===== src/rtl/ex_issue_stage.sv =====
// ID/EX pipeline register with operand forwarding, load-use stall detection
// and bubble insertion; drives the ALU operands and opcode directly.
module ex_issue_stage #(
    parameter  int unsigned DATA_WIDTH = 32,
    parameter  int unsigned REG_ADDR_W = 5,
    localparam int unsigned ALUCTR_W   = 4
) (
    input  logic                  clk,
    input  logic                  rst,
    input  logic                  flush,
    input  logic                  id_valid,
    input  logic [ALUCTR_W-1:0]   id_aluctr,
    input  logic [REG_ADDR_W-1:0] id_rs,
    input  logic [REG_ADDR_W-1:0] id_rt,
    input  logic                  id_rs_used,
    input  logic                  id_rt_used,
    input  logic [DATA_WIDTH-1:0] id_rs_data,
    input  logic [DATA_WIDTH-1:0] id_rt_data,
    input  logic [DATA_WIDTH-1:0] id_imm,
    input  logic                  id_alu1_imm,
    input  logic                  id_alu2_imm,
    input  logic [REG_ADDR_W-1:0] id_dst,
    input  logic                  id_regwrite,
    input  logic                  id_memread,
    input  logic                  id_memwrite,
    input  logic                  exmem_regwrite,
    input  logic [REG_ADDR_W-1:0] exmem_dst,
    input  logic [DATA_WIDTH-1:0] exmem_result,
    input  logic                  memwb_regwrite,
    input  logic [REG_ADDR_W-1:0] memwb_dst,
    input  logic [DATA_WIDTH-1:0] memwb_result,
    output logic                  stall,
    output logic                  ex_valid,
    output logic [ALUCTR_W-1:0]   alu_aluctr,
    output logic [DATA_WIDTH-1:0] alu1,
    output logic [DATA_WIDTH-1:0] alu2,
    output logic [DATA_WIDTH-1:0] ex_store_data,
    output logic [REG_ADDR_W-1:0] ex_dst,
    output logic                  ex_regwrite,
    output logic                  ex_memread,
    output logic                  ex_memwrite
);

    typedef struct packed {
        logic                  valid;
        logic [ALUCTR_W-1:0]   aluctr;
        logic [REG_ADDR_W-1:0] rs;
        logic [REG_ADDR_W-1:0] rt;
        logic                  rs_used;
        logic                  rt_used;
        logic [DATA_WIDTH-1:0] rs_data;
        logic [DATA_WIDTH-1:0] rt_data;
        logic [DATA_WIDTH-1:0] imm;
        logic                  alu1_imm;
        logic                  alu2_imm;
        logic [REG_ADDR_W-1:0] dst;
        logic                  regwrite;
        logic                  memread;
        logic                  memwrite;
    } ex_reg_t;

    ex_reg_t               ex_q;
    ex_reg_t               ex_d;
    logic [DATA_WIDTH-1:0] fwd_rs;
    logic [DATA_WIDTH-1:0] fwd_rt;

    // Load-use hazard: the load in EX produces a register the ID instruction reads
    always_comb begin
        stall = 1'b0;
        if (id_valid && ex_q.valid && ex_q.memread && (ex_q.dst != '0)) begin
            stall = (id_rs_used && (id_rs == ex_q.dst)) ||
                    (id_rt_used && (id_rt == ex_q.dst));
        end
    end

    // Next EX contents: a zeroed bubble on flush or stall, otherwise the ID fields
    always_comb begin
        ex_d = '0;
        if (!flush && !stall) begin
            ex_d.valid    = id_valid;
            ex_d.aluctr   = id_aluctr;
            ex_d.rs       = id_rs;
            ex_d.rt       = id_rt;
            ex_d.rs_used  = id_rs_used;
            ex_d.rt_used  = id_rt_used;
            ex_d.rs_data  = id_rs_data;
            ex_d.rt_data  = id_rt_data;
            ex_d.imm      = id_imm;
            ex_d.alu1_imm = id_alu1_imm;
            ex_d.alu2_imm = id_alu2_imm;
            ex_d.dst      = id_dst;
            ex_d.regwrite = id_regwrite & id_valid;
            ex_d.memread  = id_memread  & id_valid;
            ex_d.memwrite = id_memwrite & id_valid;
        end
    end

    // EX register; reset discards whatever instruction is in flight
    always_ff @(posedge clk) begin
        if (rst) begin
            ex_q <= '0;
        end else begin
            ex_q <= ex_d;
        end
    end

    // Operand forwarding: youngest producer (EX/MEM) wins, r0 never forwarded
    always_comb begin
        fwd_rs = ex_q.rs_data;
        if (ex_q.rs_used && exmem_regwrite && (exmem_dst != '0) && (exmem_dst == ex_q.rs)) begin
            fwd_rs = exmem_result;
        end else if (ex_q.rs_used && memwb_regwrite && (memwb_dst != '0) && (memwb_dst == ex_q.rs)) begin
            fwd_rs = memwb_result;
        end

        fwd_rt = ex_q.rt_data;
        if (ex_q.rt_used && exmem_regwrite && (exmem_dst != '0) && (exmem_dst == ex_q.rt)) begin
            fwd_rt = exmem_result;
        end else if (ex_q.rt_used && memwb_regwrite && (memwb_dst != '0) && (memwb_dst == ex_q.rt)) begin
            fwd_rt = memwb_result;
        end
    end

    // ALU operand muxes and EX-stage outputs
    always_comb begin
        alu1          = ex_q.alu1_imm ? ex_q.imm : fwd_rs;
        alu2          = ex_q.alu2_imm ? ex_q.imm : fwd_rt;
        ex_store_data = fwd_rt;
        ex_valid      = ex_q.valid;
        alu_aluctr    = ex_q.aluctr;
        ex_dst        = ex_q.dst;
        ex_regwrite   = ex_q.regwrite;
        ex_memread    = ex_q.memread;
        ex_memwrite   = ex_q.memwrite;
    end

endmodule


===== config.mk =====
export PLATFORM = ihp-sg13g2
export DESIGN_NAME = ex_issue_stage
export DESIGN_NICKNAME = d
export VERILOG_FILES = /design/src/rtl/ex_issue_stage.sv
export SDC_FILE = /design/constraint.sdc
export NUM_CORES = 1
export LEC_CHECK = 0
export BUFFER_PORTS_ARGS = -buffer_cell sg13g2_buf_2
export CAP_MARGIN = 20
export CORE_ASPECT_RATIO = 2
export CORE_MARGIN = 35
export CORE_UTILIZATION = 25
export CTS_BUF_LIST = sg13g2_buf_4 sg13g2_buf_8
export DETAILED_ROUTE_END_ITERATION = 8
export GPL_TIMING_DRIVEN = 0
export HOLD_SLACK_MARGIN = 0.05
export PLACE_DENSITY = 0.48
export SLEW_MARGIN = 20
export SYNTH_ARGS = -nofsm -noshare
export SYNTH_HDL_FRONTEND = slang
export SYNTH_SLANG_ARGS = --single-unit

===== constraint.sdc =====
create_clock -name clk -period 1.31 [get_ports clk]
set_clock_uncertainty 0.15 [all_clocks]
set_input_delay 0.0655 -clock clk [delete_from_list [all_inputs] [get_ports clk]]
set_output_delay 0.0655 -clock clk [all_outputs]
set_load 0.01 [all_outputs]

===== ihp-sg13g2_excerpts/config.mk =====
# Some lines of ihp-sg13g2/config.mk
# The design's config.mk overrides what is set with ?=.
export DONT_USE_CELLS += \
sg13g2_lgcp_1 \
sg13g2_sighold \
sg13g2_slgcp_1 \
sg13g2_dfrbp_2
export IO_PLACER_V ?= Metal2
export IO_PLACER_H ?= Metal3
export MIN_ROUTING_LAYER    ?= Metal2
export MAX_ROUTING_LAYER    ?= Metal5

===== ihp-sg13g2_excerpts/tech.lef =====
# Some lines of ihp-sg13g2/lef/sg13g2_tech.lef
LAYER Metal1
  TYPE ROUTING ;
  DIRECTION HORIZONTAL ;
  PITCH 0.42 ;
  WIDTH 0.16 ;
END Metal1
LAYER Metal2
  TYPE ROUTING ;
  DIRECTION VERTICAL ;
  PITCH 0.48 ;
  WIDTH 0.20 ;
END Metal2
LAYER Metal3
  TYPE ROUTING ;
  DIRECTION HORIZONTAL ;
  PITCH 0.42 ;
  WIDTH 0.20 ;
END Metal3
LAYER Metal4
  TYPE ROUTING ;
  DIRECTION VERTICAL ;
  PITCH 0.48 ;
  WIDTH 0.20 ;
END Metal4
LAYER Metal5
  TYPE ROUTING ;
  DIRECTION HORIZONTAL ;
  PITCH 0.42 ;
  WIDTH 0.20 ;
END Metal5
# Some lines of ihp-sg13g2/lef/sg13g2_stdcell.lef
SITE CoreSite
  CLASS CORE ;
  SIZE 0.48 BY 3.78 ;
END CoreSite

===== ihp-sg13g2_excerpts/setRC.tcl =====
# Some lines of ihp-sg13g2/setRC.tcl
# Resistance in kohm and capacitance in pF, per um of wire. Final timing uses extracted values instead.
set_layer_rc -layer Metal2 -resistance 2.53519E-03 -capacitance 1.69121E-04
set_layer_rc -layer Metal3 -resistance 1.54329E-03 -capacitance 1.82832E-04
set_layer_rc -layer Metal4 -resistance 6.31424E-04 -capacitance 1.66454E-04
set_layer_rc -layer Metal5 -resistance 6.84051E-04 -capacitance 8.57431E-05
set_wire_rc -signal -resistance 2.07259E-03 -capacitance 1.73072E-04
set_wire_rc -clock -resistance 2.48603E-03 -capacitance 1.44812E-04

===== ihp-sg13g2_excerpts/cells.lib =====
/* Parts of the Liberty data used for synthesis and timing (excerpt, values as in the source). It
   holds, for a selection of cell families, the type with the most total area after synthesis of the
   first run. It also covers part of the worst setup path after synthesis of the first run. Some of
   that path's arcs have their delay table, in full. Of an arc's conditions, only those that set its
   delay on the path are kept. Further tables are examples, with their first few index points only.
   Everything else is left out. */
/* ihp-sg13g2/lib/sg13g2_stdcell_typ_1p20V_25C.lib */
library (sg13g2_stdcell_typ_1p20V_25C) {
  delay_model : table_lookup;
  capacitive_load_unit (1,pf);
  leakage_power_unit : "1pW";
  time_unit : "1ns";
  voltage_unit : "1V";
  nom_temperature : 25;
  nom_voltage : 1.2;
  operating_conditions (sg13g2_stdcell_typ_1p20V_25C) {
    process : 1;
    temperature : 25;
    voltage : 1.2;
  }
  power_lut_template (POWER_7x7ds1) {
    variable_1 : input_transition_time;
    variable_2 : total_output_net_capacitance;
  }
  lu_table_template (TIMING_DELAY_7x7ds1) {
    variable_1 : input_net_transition;
    variable_2 : total_output_net_capacitance;
  }
  power_lut_template (passive_POWER_7x1ds1) {
    variable_1 : input_transition_time;
  }
  cell (sg13g2_a221oi_1) {
    area : 14.5152;
    pin (Y) {
      direction : "output";
      function : "!((A1*A2)+(B1*B2)+C1)";
      max_capacitance : 0.3;
      timing () {
        related_pin : "B1";
        timing_sense : negative_unate;
        timing_type : combinational;
        when : "(A1 * !A2 * B2 * !C1)";
        cell_rise (TIMING_DELAY_7x7ds1) {
          index_1 ("0.0186, 0.0966, 0.174, 0.3294, 0.6408, 1.263, 2.5074");
          index_2 ("0.001, 0.0234, 0.039, 0.0648, 0.108, 0.18, 0.3");
          values ( \
            "0.0954356, 0.296232, 0.433787, 0.660945, 1.04095, 1.67418, 2.72955", \
            "0.122105, 0.32595, 0.464102, 0.691878, 1.0722, 1.70558, 2.76193", \
            "0.141586, 0.351917, 0.490416, 0.718543, 1.0994, 1.73289, 2.78956", \
            "0.169938, 0.40228, 0.54362, 0.772564, 1.15366, 1.78748, 2.84372", \
            "0.207464, 0.48954, 0.64349, 0.881386, 1.26593, 1.90095, 2.95675", \
            "0.254606, 0.618826, 0.801697, 1.06937, 1.4767, 2.12261, 3.17955", \
            "0.323366, 0.80188, 1.03714, 1.36095, 1.83484, 2.5348, 3.6255" \
          );
        }
      }
    }
    pin (A1) {
      direction : "input";
      capacitance : 0.00296655;
      rise_capacitance : 0.00294125;
      fall_capacitance : 0.00299185;
    }
    pin (A2) {
      direction : "input";
      capacitance : 0.00300247;
      rise_capacitance : 0.00305076;
      fall_capacitance : 0.00295419;
    }
    pin (B1) {
      direction : "input";
      capacitance : 0.00292453;
      rise_capacitance : 0.00291621;
      fall_capacitance : 0.00293285;
    }
    pin (B2) {
      direction : "input";
      capacitance : 0.00302059;
      rise_capacitance : 0.00308525;
      fall_capacitance : 0.00295594;
    }
    pin (C1) {
      direction : "input";
      capacitance : 0.0028559;
      rise_capacitance : 0.00293337;
      fall_capacitance : 0.00277843;
    }
  }
  cell (sg13g2_dfrbpq_1) {
    area : 48.9888;
    cell_leakage_power : 510.516;
    pin (Q) {
      direction : "output";
      function : "IQ";
      max_capacitance : 0.3;
      timing () {
        related_pin : "CLK";
        timing_sense : non_unate;
        timing_type : rising_edge;
        cell_fall (TIMING_DELAY_7x7ds1) {
          index_1 ("0.0186, 0.0966, 0.174, 0.3294, 0.6408, 1.263, 2.5074");
          index_2 ("0.001, 0.0234, 0.039, 0.0648, 0.108, 0.18, 0.3");
          values ( \
            "0.154285, 0.209118, 0.243731, 0.300859, 0.396453, 0.555453, 0.820278", \
            "0.191894, 0.246853, 0.281603, 0.338701, 0.434144, 0.593605, 0.857955", \
            "0.217177, 0.272107, 0.306819, 0.363899, 0.459339, 0.618299, 0.883161", \
            "0.253708, 0.308658, 0.343414, 0.400468, 0.495945, 0.654813, 0.919667", \
            "0.304544, 0.359502, 0.394272, 0.451322, 0.546755, 0.705678, 0.97054", \
            "0.373717, 0.428682, 0.463415, 0.520528, 0.615938, 0.774976, 1.03977", \
            "0.460282, 0.51517, 0.549932, 0.607023, 0.702482, 0.861511, 1.12629" \
          );
        }
      }
    }
    pin (CLK) {
      direction : "input";
      capacitance : 0.00276968;
      rise_capacitance : 0.00296935;
      fall_capacitance : 0.00253673;
      internal_power () {
        rise_power (passive_POWER_7x1ds1) {
          index_1 ("0.0186, 0.0966, 0.174");
          values ( \
            "0.0110468, 0.0106605, 0.0106869" \
          );
        }
      }
    }
    pin (D) {
      direction : "input";
      capacitance : 0.00141962;
      rise_capacitance : 0.00140953;
      fall_capacitance : 0.00142972;
    }
    pin (RESET_B) {
      direction : "input";
      capacitance : 0.00508666;
      rise_capacitance : 0.00509659;
      fall_capacitance : 0.00507838;
    }
    ff (IQ,IQN) {
      clear : "RESET_B'";
      clocked_on : "CLK";
      next_state : "D";
    }
  }
  cell (sg13g2_inv_1) {
    area : 5.4432;
    cell_leakage_power : 63.0032;
    pin (Y) {
      direction : "output";
      function : "!(A)";
      max_capacitance : 0.3;
      internal_power () {
        related_pin : "A";
        rise_power (POWER_7x7ds1) {
          index_1 ("0.0186, 0.0966");
          index_2 ("0.001, 0.0234");
          values ( \
            "0.00151837, 0.00195253", \
            "0.00151792, 0.00171085" \
          );
        }
      }
    }
    pin (A) {
      direction : "input";
      capacitance : 0.00286745;
      rise_capacitance : 0.0029192;
      fall_capacitance : 0.00281571;
    }
  }
  cell (sg13g2_mux2_1) {
    area : 18.144;
    cell_leakage_power : 246.339;
    pin (X) {
      direction : "output";
      function : "(!S*A0)+(S*A1)";
      max_capacitance : 0.3;
      timing () {
        related_pin : "S";
        timing_sense : positive_unate;
        timing_type : combinational;
        when : "(!A0 * A1)";
        cell_fall (TIMING_DELAY_7x7ds1) {
          index_1 ("0.0186, 0.0966, 0.174, 0.3294, 0.6408, 1.263, 2.5074");
          index_2 ("0.001, 0.0234, 0.039, 0.0648, 0.108, 0.18, 0.3");
          values ( \
            "0.108231, 0.174103, 0.210186, 0.268315, 0.364718, 0.52482, 0.791297", \
            "0.13872, 0.20482, 0.241274, 0.299409, 0.395742, 0.555853, 0.822246", \
            "0.160688, 0.228133, 0.264794, 0.323126, 0.419581, 0.579726, 0.846489", \
            "0.194421, 0.265247, 0.302119, 0.360774, 0.4575, 0.617735, 0.884337", \
            "0.242293, 0.319649, 0.357619, 0.416473, 0.513441, 0.673999, 0.940927", \
            "0.305747, 0.394415, 0.434667, 0.494957, 0.591891, 0.752426, 1.01931", \
            "0.392534, 0.498699, 0.543199, 0.606752, 0.705641, 0.86717, 1.13446" \
          );
        }
      }
    }
    pin (A0) {
      direction : "input";
      capacitance : 0.00278055;
      rise_capacitance : 0.00282301;
      fall_capacitance : 0.00273808;
    }
    pin (A1) {
      direction : "input";
      capacitance : 0.00288461;
      rise_capacitance : 0.0029269;
      fall_capacitance : 0.00284232;
    }
    pin (S) {
      direction : "input";
      capacitance : 0.00505031;
      rise_capacitance : 0.00509659;
      fall_capacitance : 0.00500403;
    }
  }
  cell (sg13g2_nor2_1) {
    area : 7.2576;
    cell_leakage_power : 82.9235;
    pin (Y) {
      direction : "output";
      function : "!(A+B)";
      max_capacitance : 0.3;
    }
    pin (A) {
      direction : "input";
      capacitance : 0.00304068;
      rise_capacitance : 0.00301218;
      fall_capacitance : 0.00306918;
    }
    pin (B) {
      direction : "input";
      capacitance : 0.00291906;
      rise_capacitance : 0.00299277;
      fall_capacitance : 0.00284534;
    }
  }
}

Use of the excerpt's cells after synthesis of the first run
Cells by type: dfrbpq_1 (number 123, area of all instances 6025.6 um2); inv_1 (number 256, area of all instances 1393.5 um2); nor2_1 (number 188, area of all instances 1364.4 um2); mux2_1 (number 64, area of all instances 1161.2 um2); a221oi_1 (number 64, area of all instances 929.0 um2); types not in the excerpt (17) (number 186, area of all instances 2104.7 um2); total (number 881, area of all instances 12978.4 um2).

Worst setup path after synthesis of the first run, arc by arc
No wires, ideal clock.

Path kind: reg-to-output. Launch clock arrival: 0.0000 ns.

Arcs: dfrbpq_1 (pins CLK to Q, edges rise to fall, input slew 0.0000 ns, fanout 2, load capacitance 0.0114 pF, arc delay 0.1706 ns); xor2_1 (pins A to X, edges fall to fall, input slew 0.0442 ns, fanout 1, load capacitance 0.0058 pF, arc delay 0.1105 ns); nor4_2 (pins A to Y, edges fall to rise, input slew 0.0578 ns, fanout 1, load capacitance 0.0031 pF, arc delay 0.1369 ns); nand4_1 (pins C to Y, edges rise to fall, input slew 0.0922 ns, fanout 1, load capacitance 0.0036 pF, arc delay 0.1241 ns); buf_4 (pins A to X, edges fall to fall, input slew 0.0831 ns, fanout 5, load capacitance 0.0206 pF, arc delay 0.1072 ns); buf_4 (pins A to X, edges fall to fall, input slew 0.0327 ns, fanout 10, load capacitance 0.0500 pF, arc delay 0.1033 ns); mux2_1 (pins S to X, edges fall to fall, input slew 0.0523 ns, fanout 2, load capacitance 0.0059 pF, arc delay 0.1360 ns); a221oi_1 (pins B1 to Y, edges fall to rise, input slew 0.0434 ns, fanout 1, load capacitance 0.0100 pF, arc delay 0.1850 ns).

Arrival: 1.0734 ns. Required time: 1.0945 ns. Setup slack: 0.0211 ns.

==> results of run 1 <==
-- state kept, by name, summed over array words and instances (netlist names) --
register     cells
ex_q           110
ex_dst           5
alu_aluctr       4
ex_memread       1
ex_memwrite      1
ex_regwrite      1
ex_valid         1
-- metrics by stage --
step / hold slack, ps / utilization, % / setup TNS, ps
floorplan: -0.842 / - / 0
global placement: 63.0 / 32.7 / -71570
detailed placement: 64.9 / 33.4 / -150220
CTS: 65.3 / 45.6 / -105210
global route: 78.8 / 46.8 / -129430
finish: 101 / 46.8 / -101050
-- worst register-to-register path, stage delays in order (launching register included) --
cell	delay, ps
dfrbpq_2	200
xor2_1	110
nor4_2	190
a22oi_1	150
buf_1	110
o21ai_1	140
buf_8	120
buf_16	70
buf_16	80
buf_16	80
buf_16	70
buf_16	70
nor2_2	30
-- layout by cell type, fill, tap and decap left out, drive strengths merged, types with 10 or more instances in the layout --
master,Yosys,final
tiehi,1,123
buf,64,539
mux2,64,64
nor3,35,35
a221oi,64,64
dfrbpq,123,123
a21oi,35,35
dlygate4sd3,0,123
nor4,10,10
nor2,188,188
xor2,25,25
inv,256,261
-- cell type report --
class                           instances  area (µm²)  share of cell area (%)
Timing Repair Buffer                  553        7740                    32.4
Sequential cell                       123        6050                    25.3
Multi-Input combinational cell        437        5470                    22.9
Inverter                              256        1390                    5.83
Buffer                                 60        1190                    4.96
Clock buffer                           49        1160                    4.83
Tie cell                              123         893                    3.73
Clock inverter                          5        27.2                   0.114
-- repair_timing --
action                                 in CTS  in global routing
setup buffers                              67                 19
setup endpoints to repair                 220                220
pin swaps                                  81                 49
endpoints found under the hold margin     123                  0
resized for setup                         298                132
hold buffers                              123                  0
-- power groups by stage --
stage / Clock, mW / Combinational, mW / Sequential [mW]
after detailed placement: 0 / 1.01 / 5.32
after floorplan: 0 / 0.443 / 5.31
after global placement: 0 / 0.970 / 5.32
after CTS: 4.16 / 1.54 / 5.29
final: 4.09 / 1.60 / 5.29
after global routing: 4.36 / 1.73 / 5.29
-- per-layer routing --
layer   track usage [%]  vias up  share of wire, %
Metal5                0        -                 0
Metal4                0        0               1.9
Metal3             13.9      140                49
Metal2             17.3     3516                49
Metal1                -     4161                 -
-- kinds of logic (layout without fill, tap and decap cells) --
kind of cell / after synthesis / count (layout)
simple gates: 242 / 242
buf+inv: 320 / 923
flops: 123 / 123
xor+xnor: 30 / 30
other cells: 1 / 123
mux: 64 / 64
compound gates: 101 / 101
-- worst max path at each step --
stage | cells after the start | slack, ps | endpoint
5_1_grt | 9 | -820 | alu2[3]
3_3_place_gp | 9 | -420 | alu2[9]
4_1_cts | 9 | -730 | alu2[3]
6_report | 11 | -680 | alu2[26]
2_1_floorplan | 7 | 20 | alu2[10]
3_5_place_dp | 10 | -1120 | ex_q[17]
==> impl_metrics.json, run 1 <==
{
  "min_to": "ex_regwrite",
  "yosysUniqueCellTypes": 22,
  "cp.required_ps": 1090,
  "ff2ff_path_depth": 12,
  "tapCellCount": 0,
  "dr_total_vias": 7817,
  "synth_flop_cell": "dfrbpq_1",
  "worst-path-max-fanout": 8,
  "root_buffer": "buf_8",
  "stdcell_area_um2": 23900,
  "period_needed_ps": 1990,
  "rsz0062_at_grt": "true",
  "synth_top_area_share_pct": 46.4,
  "wl_per_cell_um": 33.9,
  "path_delay_family": "buffers and inverters",
  "synthMuxAreaShare_pct": 8.95,
  "fin_crit_sh_pct": 152,
  "synth_comb_area_leader": "buffers and inverters",
  "violations": "fanout limit, setup timing",
  "worst_slew_pin_slew_ps": 297,
  "max_freq_ghz": 0.502,
  "synth_most_common_cell": "inv_1",
  "dpl_cell_area_um2": 17000,
  "crit_path_end_kind": "output pin",
  "hpwl_um": 44300,
  "htreeDepth": 5,
  "place_ws_ps": -1120,
  "drive_above_1_share_pct": 41.0,
  "grt_pass1_wl_um": 73300,
  "p_switching_mw": 2.06,
  "worst_ep_arrival_time_ps": 1780,
  "hold_viol": 0,
  "synth_compound_area_share_pct": 9.76,
  "nNetsFinal": 1805,
  "synth.area.top_cells": "dfrbpq_1 (46%), inv_1 (11%), nor2_1 (11%)",
  "top_level_ports": 312,
  "coreArea_um2": 51100,
  "p_int_mw": 8.91,
  "seqPwrFrac_pct": 48.2,
  "dp_cells": 1362,
  "ys_top_cells_by_count": "inv_1 (256), nor2_1 (188), dfrbpq_1 (123)",
  "slowest_stage": "dfrbpq_2",
  "leakage_nw": 1910,
  "syn_inst": 881,
  "r2r_start": "ex_dst[4]",
  "grt-ovfl-total": 0,
  "setup_viol": 220,
  "cts_made_buffers": 49,
  "crit_buf_inv": 6,
  "clock_power_share_pct": 37.3,
  "fp.dieW_um": 231,
  "rrSetupSlack_ps": -380,
  "cts_buffer_depth": 3,
  "maxSlewViolCount": 0,
  "wl_metal4_um": 1050,
  "worst_setup_path_start_kind": "register",
  "cts_sinks": 123,
  "yosysTopAreaCell": "dfrbpq_1",
  "finalPower_mw": 11.0,
  "cap_violations": 0,
  "n_fill_cell": 3104,
  "postRouteAntennaNets": 0,
  "min_from": "rst",
  "wl_metal2_um": 26500,
  "dr_wl_metal3_um": 26900,
  "path_cells": "buf_1 > xor2_1 > nor4_2 > nand4_1 > buf_4 > buf_8 > buf_1 > buf_4 > nor3_1 > a221oi_1 > buf_2",
  "avgSynthCellArea_um2": 14.7,
  "antenna_found_initial": 0,
  "die_area_um2": 90600,
  "instances_no_fill": 1606,
  "clk_pin_slew_ps": 20,
  "via_per_inst": 4.87,
  "track_usage_pct": 7.74,
  "grt_max_degree": 17,
  "cts_tree": "done",
  "combPwrFrac_pct": 14.6,
  "worst_r2r_endpoint": "ex_q[53]",
  "diodes": 0,
  "ys_seq_area_share_pct": 46.4,
  "portBuffers": 311,
  "insertion_delay_ps": 320,
  "fp.dieH_um": 392,
  "critPathLaunch": "ex_q[111]",
  "peakVddDrop_mv": 15.0,
  "path_class": "register to output pin",
  "first_iter_violations": 297,
  "relSlewSlack_pct": 88.2,
  "whs_path_depth": 8,
  "power.density_nw_per_um2": 459,
  "syn2layout_area_growth_pct": 84.3,
  "worst_slack_ps": -683,
  "yosysWarnings": 1,
  "syn_area_um2": 13000,
  "drc_errors": 0,
  "rows": 84,
  "min_path_type": "input pin to register",
  "grt_pass1_vias": 8326,
  "ys_seq_elements": 123,
  "synth-simple-area-share_pct": 14.8,
  "status": "finished with violations",
  "first_pass_iters": 4,
  "drv_fanout": 1,
  "globalplace.congestion": 0.590,
  "synthXorXnorAreaFrac_pct": 3.36,
  "slowest_delay_ps": 180,
  "sw_frac_of_total_pct": 18.8,
  "initial_utilization_pct": 25.4,
  "wirelength_um": 54400
}
Note: power is estimated with default switching activity, not from simulation.
==> inputs of run 2 (changes only) <==
--- a/config.mk
+++ b/config.mk
@@ -7,14 +7,17 @@
 export LEC_CHECK = 0
 export BUFFER_PORTS_ARGS = -buffer_cell sg13g2_buf_2
 export CAP_MARGIN = 20
+export CELL_PAD_IN_SITES_DETAIL_PLACEMENT = 0
+export CELL_PAD_IN_SITES_GLOBAL_PLACEMENT = 2
 export CORE_ASPECT_RATIO = 2
 export CORE_MARGIN = 35
 export CORE_UTILIZATION = 25
 export CTS_BUF_LIST = sg13g2_buf_4 sg13g2_buf_8
+export CTS_CLUSTER_DIAMETER = 100
 export DETAILED_ROUTE_END_ITERATION = 8
 export GPL_TIMING_DRIVEN = 0
 export HOLD_SLACK_MARGIN = 0.05
-export PLACE_DENSITY = 0.48
+export PLACE_DENSITY_LB_ADDON = 0.1
 export SLEW_MARGIN = 20
 export SYNTH_ARGS = -nofsm -noshare
 export SYNTH_HDL_FRONTEND = slang
==> run 2 against run 1 <==
Against the previous run:
- critical path type unchanged
- power fell by 0.47%
- die area did not move
- via count decreased by 3.4%
- utilization is 0.69 points lower
- flip-flop and latch count stayed put
- sequential power about the same
- critical endpoint is now alu2[9]
- the run still ends with fanout limit, setup timing unresolved
- sequential share of layout area increased by 0.35 points
==> impl_metrics.json, run 2 (same netlist as run 1, synthesis figures left out) <==
{
  "layout_common_cells": "buf_2 (326), inv_1 (261), tiehi (123), dlygate4sd3_1 (123)",
  "largest_reg_flops": 110,
  "worst-path-max-fanout": 8,
  "finalSetupTns_ps": -89750,
  "path_cells": "buf_1 > xor2_1 > nor4_2 > nand4_1 > buf_4 > nor2b_1 > buf_4 > buf_8 > buf_8 > a221oi_1 > buf_2",
  "drv_fanout": 1,
  "wl_metal4_um": 747,
  "whs_path_depth": 4,
  "cap_violations": 0,
  "hold_viol": 0,
  "path_delay_family": "buffers and inverters",
  "drive_above_1_share_pct": 37.3,
  "maxSlewViolCount": 0,
  "diodes": 0,
  "cts_sinks": 123,
  "worst_ep_arrival_time_ps": 1700,
  "place_ws_ps": -1020,
  "status": "finished with violations",
  "wirelength_um": 53000,
  "cts_buffer_depth": 3,
  "syn2layout_area_growth_pct": 81.6,
  "n_fill_cell": 3196,
  "initial_utilization_pct": 25.4,
  "min_path_type": "input pin to register",
  "period_needed_ps": 1910,
  "rsz0062_at_grt": "true",
  "insertion_delay_ps": 310,
  "crit_buf_inv": 6,
  "ff2ff_path_depth": 13,
  "relSlewSlack_pct": 89.7,
  "grt-ovfl-total": 0,
  "dr_wl_metal3_um": 26000,
  "track_usage_pct": 7.61,
  "cp_num_cells": 11,
  "cp.required_ps": 1090,
  "path_class": "register to output pin",
  "cts_made_buffers": 49,
  "power.density_nw_per_um2": 464,
  "fp.dieW_um": 231,
  "tapCellCount": 0,
  "rows": 84,
  "first_iter_violations": 297,
  "peakVddDrop_mv": 6.03,
  "antenna_found_initial": 0,
  "violations": "fanout limit, setup timing",
  "crit_path_end_kind": "output pin",
  "grt_pass1_vias": 8170,
  "die_area_um2": 90600,
  "top_register": "ex_q",
  "utilization_pct": 46.2,
  "final_common_cell": "buf_2",
  "globalplace.congestion": 0.586,
  "nNetsFinal": 1804,
  "root_buffer": "buf_8",
  "fin_crit_sh_pct": 146,
  "slowest_delay_ps": 180,
  "clk_pin_slew_ps": 20,
  "worst_setup_path_start_kind": "register",
  "coreArea_um2": 51100,
  "cts_tree": "done",
  "worst_slew_pin_slew_ps": 258,
  "hpwl_um": 43200,
  "slowest_stage": "dfrbpq_2",
  "drc_errors": 0,
  "top_layer_used": "Metal4",
  "fp.dieH_um": 392,
  "first_pass_iters": 4,
  "htreeDepth": 5,
  "top_level_ports": 312,
  "via_per_inst": 4.71,
  "grt_pass1_wl_um": 72000,
  "portBuffers": 311,
  "dr_total_vias": 7553,
  "postRouteAntennaNets": 0,
  "wl_per_cell_um": 33.0,
  "finalPower_mw": 10.9,
  "wl_metal2_um": 26200,
  "worst_slack_ps": -603,
  "max_freq_ghz": 0.523,
  "leakage_nw": 1900,
  "grt_max_degree": 17,
  "setup_viol": 220
}
[run 2: cell types whose count changed in the layout (fill, tap and decap cells not counted), moves of 2 or more]
cell      before  now
nor2_2       126   75
nor2_1        62  113
buf_2        323  326
buf_4         12   14
dfrbpq_1     110  113
dfrbpq_2      13   10
buf_8         90   79
buf_1         61   66
[run 2: per-layer routing]
layer   up-vias  global-route usage [%]
Metal5        -                       0
Metal3       89                    13.5
Metal1     4172                       -
Metal2     3292                    17.0
Metal4        0                   0.235
[run 2: where the power goes]
group	internal (mW)	total [mW]	switching, mW
clock network	2.74	4.11	1.36
registers	5.25	5.28	0.0285
logic	0.885	1.54	0.654
[run 2: area by class of cell]
type / instances / area (µm²) / share of cell area, %
timing repair buffer: 553 / 7660 / 32.5
tie: 123 / 893 / 3.79
multi-input combinational: 437 / 5290 / 22.5
inverter: 256 / 1390 / 5.91
buffer: 59 / 1100 / 4.67
sequential: 123 / 6040 / 25.6
clock inverter: 5 / 27.2 / 0.115
clock buffer: 49 / 1160 / 4.90
[run 2: worst reg2reg max path, stage delays in order, from the launching register on]
cell and delay [ps]:
dfrbpq_2 190, buf_2 80, xor2_1 110, nor4_2 130, a22oi_1 130, buf_1 100, o21ai_1 110, buf_4 140
buf_8 70, buf_16 70, buf_16 90, buf_16 80, buf_16 70, nor2_2 30
[run 2: path summary, 6_finish.rpt]
path                            slack [ps]       start         to
worst max-delay path                  -600   ex_q[112]    alu2[9]
worst min-delay path                   120   id_dst[1]  ex_dst[1]
worst max register to register        -360   ex_dst[2]   ex_q[65]
worst min register to register         590  ex_memread  ex_q[104]
[run 2: repair_timing]
item / 4_1_cts / 5_1_grt
resized for setup: 235 / 132
hold buffers: 123 / 0
endpoints found under the setup margin: 220 / 220
setup buffers: 47 / 37
pin swaps: 76 / 42
endpoints found under the hold margin: 123 / 0
[run 2: stage by stage]
stage	hold slack, ps	instance area [µm²]	instances
after floorplan	-0.842	13900	1003
after global placement	62.7	16700	1314
after detailed placement	64.1	17000	1362
after CTS	78.0	22400	1578
after global routing	75.3	23600	1605
final	119	23600	1605
==> inputs of run 3 (changes only) <==
--- a/config.mk
+++ b/config.mk
@@ -6,12 +6,11 @@
 export NUM_CORES = 1
 export LEC_CHECK = 0
 export BUFFER_PORTS_ARGS = -buffer_cell sg13g2_buf_2
-export CAP_MARGIN = 20
 export CELL_PAD_IN_SITES_DETAIL_PLACEMENT = 0
 export CELL_PAD_IN_SITES_GLOBAL_PLACEMENT = 2
 export CORE_ASPECT_RATIO = 2
 export CORE_MARGIN = 35
-export CORE_UTILIZATION = 25
+export CORE_UTILIZATION = 28
 export CTS_BUF_LIST = sg13g2_buf_4 sg13g2_buf_8
 export CTS_CLUSTER_DIAMETER = 100
 export DETAILED_ROUTE_END_ITERATION = 8
==> constraint.sdc (replaced) <==
create_clock -name clk -period 1.31 [get_ports clk]
set_clock_uncertainty 0.15 [all_clocks]
set_input_delay 0 -clock clk [delete_from_list [all_inputs] [get_ports clk]]
set_output_delay 0 -clock clk [all_outputs]
set_load 0.01 [all_outputs]
==> run 3 against run 2 <==
Against the previous run:
- the run still ends with fanout limit, setup timing unresolved
- via count increased by 5.8%
- critical endpoint is now alu2[1]
- register-to-register slack better by 100 ps
- sequential power is essentially flat
- final area rose by 8.5%
- power up 2.1%
- final cell count rose by 5.7%
- sequential share of layout area fell by 2.0 points
- worst hold slack lost 42 ps
- maximum frequency up 1.3%
- first-iteration DRC count grew 12%
==> impl_metrics.json, run 3 (same netlist as run 1, synthesis figures left out) <==
{
  "cp.required_ps": 1160,
  "violations": "fanout limit, setup timing",
  "rsz0062_at_grt": "true",
  "maxSlewViolCount": 0,
  "grt_pass1_vias": 8500,
  "peakVddDrop_mv": 11.9,
  "dpl_cell_area_um2": 17000,
  "largest_reg_flops": 110,
  "globalplace.congestion": 0.587,
  "cts_tree": "done",
  "insertion_delay_ps": 310,
  "clk_pin_slew_ps": 20,
  "dp_cells": 1362,
  "htreeDepth": 5,
  "worst-path-max-fanout": 8,
  "leakage_nw": 1480,
  "fin_crit_sh_pct": 144,
  "period_needed_ps": 1890,
  "hold_viol": 0,
  "cts_sinks": 123,
  "drive_above_1_share_pct": 38.2,
  "drc_errors": 0,
  "path_class": "register to output pin",
  "stdcell_area_um2": 25600,
  "instances_no_fill": 1697,
  "die_area_um2": 83200,
  "fp.dieH_um": 374,
  "first_iter_violations": 333,
  "initial_utilization_pct": 28.6,
  "max_freq_ghz": 0.530,
  "hpwl_um": 41500,
  "syn2layout_area_growth_pct": 97.1,
  "min_path_type": "input pin to output pin",
  "setup_viol": 219,
  "diodes": 0,
  "final_common_cell": "buf_2",
  "worst_slack_ps": -578,
  "grt_pass1_wl_um": 71800,
  "portBuffers": 311,
  "grt-ovfl-total": 0,
  "coreArea_um2": 45400,
  "rows": 79,
  "track_usage_pct": 8.24,
  "worst_setup_path_start_kind": "register",
  "top_register": "ex_q",
  "cts_buffer_depth": 3,
  "postRouteAntennaNets": 0,
  "relSlewSlack_pct": 89.6,
  "nNetsFinal": 1896,
  "status": "finished with violations",
  "worst_slew_pin_slew_ps": 262,
  "multiInputGateArea_um2": 5460,
  "regArea_um2": 6040,
  "tapCellCount": 0,
  "antenna_found_initial": 0,
  "worst_ep_arrival_time_ps": 1740,
  "fp.dieW_um": 222,
  "wirelength_um": 53300,
  "hold_ws_ps": 77.1,
  "via_per_inst": 4.71,
  "drv_fanout": 1,
  "top_level_ports": 312,
  "layout_common_cells": "buf_2 (322), inv_1 (261), dlygate4sd3_1 (213)",
  "dr_total_vias": 7991,
  "grt_max_degree": 17,
  "place_ws_ps": -978,
  "root_buffer": "buf_8",
  "first_pass_iters": 4,
  "crit_path_end_kind": "output pin",
  "power.density_nw_per_um2": 436,
  "n_fill_cell": 2586,
  "cap_violations": 0,
  "wl_per_cell_um": 31.4,
  "cts_made_buffers": 49
}
## run 3: cell types whose count changed in the layout (fill, tap and decap cells not counted), moves of 2 or more
| cell | before | now |
|---|---|---|
| a21oi_1 | 4 | 8 |
| a21oi_2 | 31 | 27 |
| buf_16 | 53 | 63 |
| buf_2 | 326 | 322 |
| buf_4 | 14 | 10 |
| dlygate4sd3_1 | 123 | 213 |
| nor2_1 | 113 | 64 |
| nor2_2 | 75 | 124 |
| nor3_1 | 31 | 29 |
| nor3_2 | 4 | 6 |
## run 3: report_power, final
| group | internal (mW) | total [mW] | switching (mW) |
|---|---|---|---|
| sequential | 5.25 | 5.28 | 0.0289 |
| clock | 2.74 | 4.10 | 1.36 |
| combinational | 1.08 | 1.77 | 0.692 |
| total | 9.07 | 11.2 | 2.08 |
## run 3: worst paths after layout
check / from / slack (ps) / depth (start not counted) / endpoint
worst min-delay path: exmem_result[15] / 80 / 4 / ex_store_data[15]
worst max-delay path: ex_q[109] / -580 / 9 / alu2[1]
worst min register to register: ex_valid / 610 / 7 / ex_q[92]
worst max register to register: ex_dst[3] / -260 / 11 / ex_q[116]
## run 3: per-stage QoR
step	TNS, ps	power, mW	util [%]
6_report	-71460	11.2	56.3
5_1_grt	-96350	11.5	56.3
4_1_cts	-78150	11.1	53.5
3_5_place_dp	-109670	6.32	37.5
3_3_place_gp	-48260	6.29	36.7
2_1_floorplan	0	5.75	-
## run 3: area by class of cell
type                       instances  share of cell area, %
sequential                       123                   23.6
tie                              123                   3.49
clock buffer                      49                   4.52
timing repair buffer             647                   37.3
multi-input combinational        437                   21.3
inverter                         256                   5.45
clock inverter                     5                  0.106
buffer                            57                   4.14
## run 3: worst max-delay path: stages (launching register included)
cell and delay [ps]:
dfrbpq_2 180, xor2_1 110, nor4_2 150, nand4_1 170
buf_4 150, buf_8 90, buf_16 80, mux2_1 140
a221oi_1 190, buf_2 160
## run 3: routing by layer
metal	up-vias	global-route usage, %	wire, µm
Metal1	4352	-	-
Metal2	3529	18.8	26300
Metal3	110	14.5	26200
Metal4	0	0	766
Metal5	-	0	0
## run 3: repair_timing
item | in CTS | in global routing
endpoints found under the setup margin | 220 | 220
endpoints found under the hold margin | 123 | 3
resized for setup | 256 | 167
gates cloned | 0 | 0
hold buffers | 210 | 3
pin swaps | 80 | 46
setup buffers | 48 | 32
